--- src/rtl/game_round_ctrl.sv ---
// Round sequencer for the target-shooting game: launches rounds, judges shots, keeps score.
// Optional build macro HIT_TOLERANCE_EN widens the hit test to +/-TOL grid units per axis.
module game_round_ctrl #(
  parameter int ROUNDS      = 8,
  parameter int TIMEOUT_CYC = 1000,
  parameter int GAP_CYC     = 4,
  parameter int TOL         = 1
) (
  input  logic       clk,
  input  logic       reset,
  input  logic       ena,
  input  logic       start_btn,
  input  logic       fire,
  input  logic [4:0] shot_x,
  input  logic [4:0] shot_y,
  input  logic [4:0] target_x,
  input  logic [4:0] target_y,
  output logic       start_new_game,
  output logic       result_valid,
  output logic       hit,
  output logic [3:0] score,
  output logic [3:0] round_num,
  output logic       busy,
  output logic       game_over
);

  if (ROUNDS < 1 || ROUNDS > 15 || TIMEOUT_CYC < 1 || TIMEOUT_CYC > 65535 ||
      GAP_CYC < 1 || GAP_CYC > 255 || TOL < 0 || TOL > 31) begin : g_bad_cfg
    $error("game_round_ctrl: parameter out of range");
  end

  typedef enum logic [2:0] {
    S_IDLE, S_LAUNCH, S_AIM, S_EVAL, S_SHOW, S_OVER
  } state_t;

`ifdef HIT_TOLERANCE_EN
  function automatic logic [5:0] abs_diff(input logic [4:0] a, input logic [4:0] b);
    logic signed [5:0] d;
    d = $signed({1'b0, a}) - $signed({1'b0, b});
    return (d < 0) ? $unsigned(-d) : $unsigned(d);
  endfunction

  function automatic logic is_hit(input logic [4:0] sx, input logic [4:0] sy,
                                  input logic [4:0] tx, input logic [4:0] ty);
    return (abs_diff(sx, tx) <= 6'(TOL)) && (abs_diff(sy, ty) <= 6'(TOL));
  endfunction
`else
  function automatic logic is_hit(input logic [4:0] sx, input logic [4:0] sy,
                                  input logic [4:0] tx, input logic [4:0] ty);
    return (sx == tx) && (sy == ty);
  endfunction
`endif

  state_t      state_q, state_d;
  logic [15:0] timer_q, timer_d;
  logic [7:0]  gap_q, gap_d;
  logic [3:0]  score_q, score_d;
  logic [3:0]  round_q, round_d;
  logic        hit_q, hit_d;
  logic        rv_q, rv_d;
  logic        launch_q, launch_d;
  logic        busy_q, busy_d;
  logic        over_q, over_d;

  always_comb begin
    state_d = state_q;
    timer_d = timer_q;
    gap_d   = gap_q;
    score_d = score_q;
    round_d = round_q;
    hit_d   = hit_q;
    rv_d    = rv_q;
    if (ena) begin
      rv_d = 1'b0;
      case (state_q)
        S_IDLE, S_OVER: begin
          if (start_btn) begin
            score_d = '0;
            round_d = '0;
            state_d = S_LAUNCH;
          end
        end
        S_LAUNCH: begin
          timer_d = '0;
          state_d = S_AIM;
        end
        S_AIM: begin
          timer_d = timer_q + 16'd1;
          // The target is stable for the whole AIM window, so judging the shot as it is
          // accepted gives the same verdict as judging a latched copy one cycle later.
          if (fire) begin
            hit_d   = is_hit(shot_x, shot_y, target_x, target_y);
            rv_d    = 1'b1;
            state_d = S_EVAL;
          end else if (timer_q == 16'(TIMEOUT_CYC - 1)) begin
            hit_d   = 1'b0;
            rv_d    = 1'b1;
            gap_d   = '0;
            state_d = S_SHOW;
          end
        end
        S_EVAL: begin
          if (hit_q && score_q != 4'hF) score_d = score_q + 4'd1;
          gap_d   = '0;
          state_d = S_SHOW;
        end
        S_SHOW: begin
          gap_d = gap_q + 8'd1;
          if (gap_q == 8'(GAP_CYC - 1)) begin
            if (round_q == 4'(ROUNDS - 1)) begin
              state_d = S_OVER;
            end else begin
              round_d = round_q + 4'd1;
              state_d = S_LAUNCH;
            end
          end
        end
        default: state_d = S_IDLE;
      endcase
    end
    launch_d = (state_d == S_LAUNCH);
    busy_d   = (state_d != S_IDLE) && (state_d != S_OVER);
    over_d   = (state_d == S_OVER);
  end

  always_ff @(posedge clk) begin
    if (reset) begin
      state_q  <= S_IDLE;
      timer_q  <= '0;
      gap_q    <= '0;
      score_q  <= '0;
      round_q  <= '0;
      hit_q    <= 1'b0;
      rv_q     <= 1'b0;
      launch_q <= 1'b0;
      busy_q   <= 1'b0;
      over_q   <= 1'b0;
    end else begin
      state_q  <= state_d;
      timer_q  <= timer_d;
      gap_q    <= gap_d;
      score_q  <= score_d;
      round_q  <= round_d;
      hit_q    <= hit_d;
      rv_q     <= rv_d;
      launch_q <= launch_d;
      busy_q   <= busy_d;
      over_q   <= over_d;
    end
  end

  // Strobes stay pending in their flops while ena is low and are only shown on enabled cycles.
  assign start_new_game = launch_q & ena;
  assign result_valid   = rv_q & ena;
  assign hit            = hit_q;
  assign score          = score_q;
  assign round_num      = round_q;
  assign busy           = busy_q;
  assign game_over      = over_q;

endmodule

--- config.mk ---
export PLATFORM = asap7
export DESIGN_NAME = game_round_ctrl
export DESIGN_NICKNAME = d
export VERILOG_FILES = /design/src/rtl/game_round_ctrl.sv
export SDC_FILE = /design/constraint.sdc
export NUM_CORES = 1
export LEC_CHECK = 0
export BUFFER_PORTS_ARGS = -buffer_cell BUFx4_ASAP7_75t_R
export CAP_MARGIN = 10
export CORE_AREA = 1 1 10.1 8.5
export CORNER = BC
export CTS_CLUSTER_DIAMETER = 20
export DETAILED_ROUTE_END_ITERATION = 7
export DIE_AREA = 0 0 11.1 9.5
export GPL_TIMING_DRIVEN = 1
export PLACE_DENSITY_LB_ADDON = 0.3
export RECOVER_POWER = 50
export SLEW_MARGIN = 10
export SYNTH_ARGS = -nofsm -noshare
export SYNTH_HDL_FRONTEND = slang
export SYNTH_SLANG_ARGS = --single-unit
--- constraint.sdc ---
# times in ps, capacitances in fF
create_clock -name clk -period 385 [get_ports clk]
set_input_delay 38.5 -clock clk [delete_from_list [all_inputs] [get_ports clk]]
set_output_delay 38.5 -clock clk [all_outputs]
set_load 1 [all_outputs]
==> results of run 1 <==
==> how the worst max path moves through the flow <==
stage | to | slack (ps) | depth (start not counted)
3_5_place_dp | gap_q[2] | 126 | 6
3_3_place_gp | gap_q[2] | 131 | 6
2_1_floorplan | timer_q[9] | 162 | 7
6_report | gap_q[2] | 122 | 6
5_1_grt | gap_q[2] | 112 | 6
4_1_cts | gap_q[2] | 125 | 6
==> Yosys cell counts (3+ instances only) <==
cell type  number  area [um^2]
OR2x2           9        0.787
XOR2x2         13         2.08
OR5x1           6        0.700
NAND2x1        19         1.66
OA211x2         4        0.467
BUFx2          10        0.729
NOR2x1         17         1.49
AO21x1         17         1.49
AND3x1         13         1.14
OAI21x1         7        0.816
AND4x1         12         1.22
OA21x2         10         1.02
AOI211x1        3        0.525
DFFHQNx1       40         11.7
OR3x1          16         1.40
AND2x2         14         1.22
INVx1          31         1.36
OR4x1          12         1.22
AOI21x1        15         1.75
==> worst max-delay path: stages, from the launching register on <==
cell	delay (ps)
DFFHQNx1	65
INVx1	34
AND3x1	54
NAND2x1	33
OR4x1	30
OA211x2	26
NOR2x1	7
==> through the flow <==
stage	total power, mW	setup WS [ps]	std cells	hold slack (ps)
2_1_floorplan	0.203	162	283	35.6
3_3_place_gp	0.214	131	362	37.1
3_5_place_dp	0.215	126	362	37.1
4_1_cts	0.292	125	370	24.7
5_1_grt	0.299	112	370	25.2
6_report	0.292	122	370	22.5
==> cell type report <==
class / instances / share of cell area [%]
clock buffers: 8 / 1.57
inverters: 31 / 3.39
multi-input cells: 200 / 52.6
flip-flops and latches: 40 / 29.2
well taps: 54 / 3.94
repair buffers: 37 / 9.37
==> power by group through the flow <==
| stage | clock [mW] | sequential, mW | combinational (mW) |
|---|---|---|---|
| after detailed placement | 0 | 0.168 | 0.0470 |
| after global routing | 0.0880 | 0.162 | 0.0487 |
| after floorplan | 0 | 0.166 | 0.0366 |
| after global placement | 0 | 0.168 | 0.0464 |
| after CTS | 0.0833 | 0.162 | 0.0471 |
| final | 0.0831 | 0.162 | 0.0468 |
==> metal layers <==
| metal | up-vias | GRT usage, % |
|---|---|---|
| M1 | 1046 | - |
| M4 | 15 | 4.31 |
| M6 | 0 | 0 |
| M5 | 0 | 1.43 |
| M3 | 133 | 13.7 |
| M7 | - | 0 |
| M2 | 1377 | 18.2 |
==> flip-flops by register name (all words and copies together), names as in the netlist, 3 cells and up <==
signal / cells
score: 4
state_q: 3
gap_q: 8
timer_q: 16
round_num: 4
==> logic make-up (layout without fill, tap and decap cells) <==
logic type               Yosys count  count (layout)  synth area share (%)
AND/OR/NAND/NOR                  123             123                  33.1
adder cells (fa/ha/maj)            1               1                 0.375
XOR/XNOR                          16              16                  7.38
buffers and inverters             43              76                  6.46
flip-flops                        40              40                  33.4
AO/OA/AOI/OAI                     60              60                  19.3
==> flow_summary.yaml, run 1 <==
floorplan:
  die_y_um: 9.50
  initial_core_util_pct: 52.9
  dieArea_um2: 105
  chipWidth_um: 11.1
  ios: 38
  row_count: 27
  core_area_um2: 66.1
global_route:
  gr-total-overflow: 0
  grt_max_degree: 24
  grt_pass1_wl_um: 1060
  grt_pass1_vias: 2380
  grt_util_all_layers_pct: 7.71
cells_and_area:
  layout.nets: 340
  area_growth_pct: 14.4
  final_core_util_pct: 60.5
  drive_above_1_share_pct: 31.6
  layout_commonest_cell: "DFFHQNx1"
  layout_common_cells: "DFFHQNx1, BUFx4, INVx1, NAND2x1"
  fin_area_um2: 40.0
  fillers: 359
  diodes: 0
  seqCellArea_um2: 11.7
  multi_input_area_um2: 21.0
synthesis:
  synthFlopType: "DFFHQNx1"
  synth_cell_types: 30
  netlist_area_um2: 35.0
  syn_nets: 308
  syn_avg_cell_area_um2: 0.124
  synth.yosys.seq_area_share_pct: 33.4
  synth_seq_cells: 40
  yosysWarnings: 1
  async_reset_ff_share_pct: 0
  syn_inst: 283
critical_path:
  crit_path_max_fanout: 12
  cp_data_required_time_ps: 415
  r2r-end: "gap_q[2]"
  worstReg2RegStart: "state_q[2]"
  criticalPathCategory: "register to register"
  rrSetupSlack_ps: 122
  critPathLaunch: "state_q[2]"
  rr_worst_depth: 6
  crit_arrival_ps: 294
  cp-end-kind: "register"
  cp-start-kind: "register"
min_path:
  hold_path_depth: 2
  hold_class: "primary input to register"
  holdPathEnd: "timer_q[11]"
  holdCritStartpoint: "reset"
route:
  firstDrtPassIters: 4
  drc_errors: 0
  num_vias: 2571
  post_drt_wl_per_cell_um: 1.69
  wl_m2_um: 268
  dr.first_iter.drc_count: 92
  ant_nets: 0
  routed_wl_um: 627
  routed-wl-m3_um: 272
  m4WireLength_um: 76
  top_layer: "M5"
  viasPerCell: 6.95
power:
  seq_power_share_pct: 55.4
  power.internal_mw: 0.214
  leakagePower_nw: 25.4
  powerDensity_nw_per_um2: 7290
  power_switching_mw: 0.0780
  max-vdd-ir-drop_mv: 1.98
  switching_share_pct: 26.7
  combPwrFrac_pct: 16.1
  power_frac_clock_pct: 28.5
place:
  port_buffers: 37
  place.gp.congestion: 0.531
  hpwlAfterDp_um: 474
  place_area_um2: 39.4
clock_tree:
  ctsResizeCount: 0
  cts_sinks: 40
  cts_setup_buffers: 0
  cts_max_path_buffers: 2
  clk_pin_slew_ps: 27
  clock_latency_ps: 40
  htreeDepth: 2
  cts_tree: "done"
  holdBufCountCts: 0
  cts_buffers: 5
  clock-root-buffer: "BUFx2"
sta:
  relSlewSlack_pct: 75.1
  setup_viol: 0
  worst_pin_slew_ps: 79.7
  timing_hold_violations_final: 0
  skew_ps: 3.53
  timing.setup.tns_ps: 0
  timing.fmax_mhz: 3800
  rsz0062_at_grt: "no"
  slew_violations: 0
  period_share_pct: 68.4
  finalCriticalPeriod_ps: 263
job:
  max_cap_viol_count: 0
status:
  status: "finished clean"
Note: power is estimated with default switching activity, not from simulation.
==> run 2, diff against run 1 <==
ABC_AREA = 1   (was unset)
CORE_AREA = 1 1 10.4 8.8   (was 1 1 10.1 8.5)
DIE_AREA = 0 0 11.4 9.8   (was 0 0 11.1 9.5)
clock period = 270 ps   (was 385 ps; I/O delays follow)
==> run 2 against run 1 <==
Area after synthesis up 8.8%. Core utilization increased by 2.2 points. Routed wire length up 0.48%. Combinational power increased by 100%. Final cell count grew 15%. Total power up 85%. Via count up 3.0%. Clock-buffer cell count is 1 lower. Die area increased by 5.9%. Non-clock buffer count is 1 higher. Setup slack got worse by 96 ps.
==> flow_summary.yaml, run 2 <==
power:
  leakagePower_nw: 26.7
  powerDensity_nw_per_um2: 12200
  max-vdd-ir-drop_mv: 4.08
  combPwrFrac_pct: 17.6
  switching_share_pct: 26.8
  power_frac_clock_pct: 39.4
  power.internal_mw: 0.395
  power_switching_mw: 0.145
  seq_power_share_pct: 43.1
synthesis:
  synthAdderAreaFrac_pct: 0
  synth_comb_area_leader: "simple AND/OR/NAND/NOR gates"
  yosysTopAreaCellShare_pct: 30.7
  async_reset_ff_share_pct: 0
  netlist_area_um2: 38.0
  synthMostInstantiatedCell: "INVx1"
  synth_xor_area_share_pct: 2.11
  synth.yosys.seq_area_share_pct: 30.7
  synthFlopType: "DFFHQNx1"
  syn_inst: 330
  synth_compound_area_share_pct: 22.2
  synth_seq_cells: 40
  synth_cell_types: 31
  syn_nets: 355
  syn_avg_cell_area_um2: 0.115
  synth_simple_gate_area_share_pct: 36.1
  synthTopCellsByArea: "DFFHQNx1, NOR2x1, NAND2x1"
  yosysWarnings: 1
  synth_largest_area_cell: "DFFHQNx1"
  yosys-top-cells-count: "INVx1, NOR2x1, DFFHQNx1, NAND2x1, AOI21x1"
critical_path:
  r2r-end: "timer_q[9]"
  cp_data_required_time_ps: 309
  crit_chain: "INVx4 -> NOR2x2 -> NAND2x1 -> NOR2x1 -> INVx1 -> AND2x4 -> NOR2x2 -> NAND2x2 -> NOR2x2 -> OAI21x1 -> AOI21x1"
  criticalPathCategory: "register to register"
  crit_arrival_ps: 283
  cp-start-kind: "register"
  critical_path_buf_inv_count: 2
  slowest_delay_ps: 56
  rr_worst_depth: 11
  crit_path_max_fanout: 6
  rrSetupSlack_ps: 26
  worstReg2RegStart: "state_q[2]"
  cp-end-kind: "register"
  cpMaxStageDelayCell: "DFFHQNx1"
  cp_top_family: "simple AND/OR/NAND/NOR gates"
  worst_path_most_repeated_cell: "NOR2x2"
sta:
  timing.setup.tns_ps: 0
  slew_violations: 0
  rsz0062_at_grt: "no"
  worst_pin_slew_ps: 61.0
  period_share_pct: 90.3
  skew_ps: 5.14
  timing_hold_violations_final: 0
  setup_viol: 0
  finalCriticalPeriod_ps: 244
  timing.fmax_mhz: 4100
  relSlewSlack_pct: 80.9
floorplan:
  initial_core_util_pct: 53.9
  ios: 38
  chipWidth_um: 11.4
  die_y_um: 9.80
  core_area_um2: 70.6
  row_count: 28
  dieArea_um2: 112
min_path:
  holdPathEnd: "score[3]"
  hold_path_depth: 2
  hold_class: "primary input to register"
  holdCritStartpoint: "reset"
global_route:
  gr-total-overflow: 0
  grt_max_degree: 16
  grt_pass1_wl_um: 1050
  grt_util_all_layers_pct: 7.02
  grt_pass1_vias: 2445
clock_tree:
  clock_latency_ps: 42
  clk_pin_slew_ps: 34
  cts_setup_buffers: 0
  htreeDepth: 2
  clock-root-buffer: "BUFx2"
  cts_tree: "done"
  holdBufCountCts: 0
  cts_max_path_buffers: 2
  ctsResizeCount: 0
  cts_buffers: 5
  cts_sinks: 40
place:
  place.gp.congestion: 0.577
  hpwlAfterDp_um: 521
  place_inst: 419
  port_buffers: 37
route:
  top_layer: "M5"
  routed-wl-m3_um: 278
  post_drt_wl_per_cell_um: 1.48
  wl_m2_um: 272
  routed_wl_um: 630
  dr.first_iter.drc_count: 48
  drc_errors: 0
  viasPerCell: 6.20
  firstDrtPassIters: 3
  m4WireLength_um: 69
  ant_nets: 0
  num_vias: 2649
cells_and_area:
  diodes: 0
  area_growth_pct: 16.3
  layout_commonest_cell: "INVx1"
  layout_common_cells: "INVx1, NOR2x1, DFFHQNx1, NAND2x1, BUFx4"
  drive_above_1_share_pct: 25.9
  layout.nets: 395
  fin_cells: 427
  top_regs: "timer_q x16, gap_q x8"
  regMostFlops: "timer_q"
  largest_reg_flops: 16
job:
  max_cap_viol_count: 0
status:
  status: "finished clean"
==> run 2: cell count changes after synthesis, moves of 9 or more <==
cell,change
NOR2x1,+25
AND4x1,-9
OR3x1,-14
INVx1,+25
OAI21x1,+9
NAND2x1,+17
==> run 2: layer usage <==
layer | up-vias | track usage, %
M7 | - | 0
M6 | 0 | 0
M5 | 0 | 1.48
M4 | 18 | 4.01
M3 | 110 | 12.5
M2 | 1388 | 16.4
M1 | 1133 | -
==> run 2: logic make-up (layout without fill, tap and decap cells) <==
logic type | Yosys count | after routing
AND/OR/NAND/NOR | 140 | 140
buffers and inverters | 70 | 111
flip-flops | 40 | 40
XOR/XNOR | 5 | 5
AO/OA/AOI/OAI | 75 | 75
==> run 2: per-stage QoR <==
stage | instance area, um^2 | hold slack, ps | setup slack [ps] | power [mW] | util (%)
finish | 44.3 | 5.51 | 26.1 | 0.540 | 62.7
global route | 44.3 | 4.59 | 18.9 | 0.551 | 62.7
CTS | 44.5 | 5.10 | 45.7 | 0.543 | 63.0
detailed placement | 43.2 | 38.4 | 48.2 | 0.338 | 61.1
global placement | 43.2 | 38.1 | 53.6 | 0.337 | 61.1
floorplan | 38.0 | 35.5 | 64.5 | 0.316 | -
==> run 2: how the worst max path moves through the flow <==
stage / depth (start not counted) / slack, ps / from / to
4_1_cts: 8 / 46 / state_q[2] / round_num[0]
2_1_floorplan: 11 / 65 / state_q[2] / timer_q[9]
3_5_place_dp: 8 / 48 / state_q[2] / round_num[0]
6_report: 11 / 26 / state_q[2] / timer_q[9]
3_3_place_gp: 8 / 54 / state_q[2] / round_num[0]
5_1_grt: 11 / 19 / state_q[2] / timer_q[9]
==> run 2: worst register-to-register path, delay by kind of cell, from the launching register on <==
kind	cells	stage delay [ps]
AND/OR/NAND/NOR	7	129
flip-flops	1	56
buffers and inverters	2	37
AO/OA/AOI/OAI	2	20
==> run 2: final cells by class <==
type	instances	area [um^2]
repair buffers	38	3.86
clock buffers	7	1.24
clock inverters	1	0.102
inverters	65	2.97
well taps	56	1.63
flip-flops and latches	40	11.7
fillers	389	26.4
multi-input cells	220	22.8
==> run 2: power groups by stage <==
stage	registers [mW]	logic (mW)	clock network [mW]
after floorplan	0.241	0.0748	0
after global placement	0.241	0.0961	0
after detailed placement	0.241	0.0966	0
after CTS	0.232	0.0968	0.214
after global routing	0.233	0.0988	0.220
final	0.232	0.0948	0.212
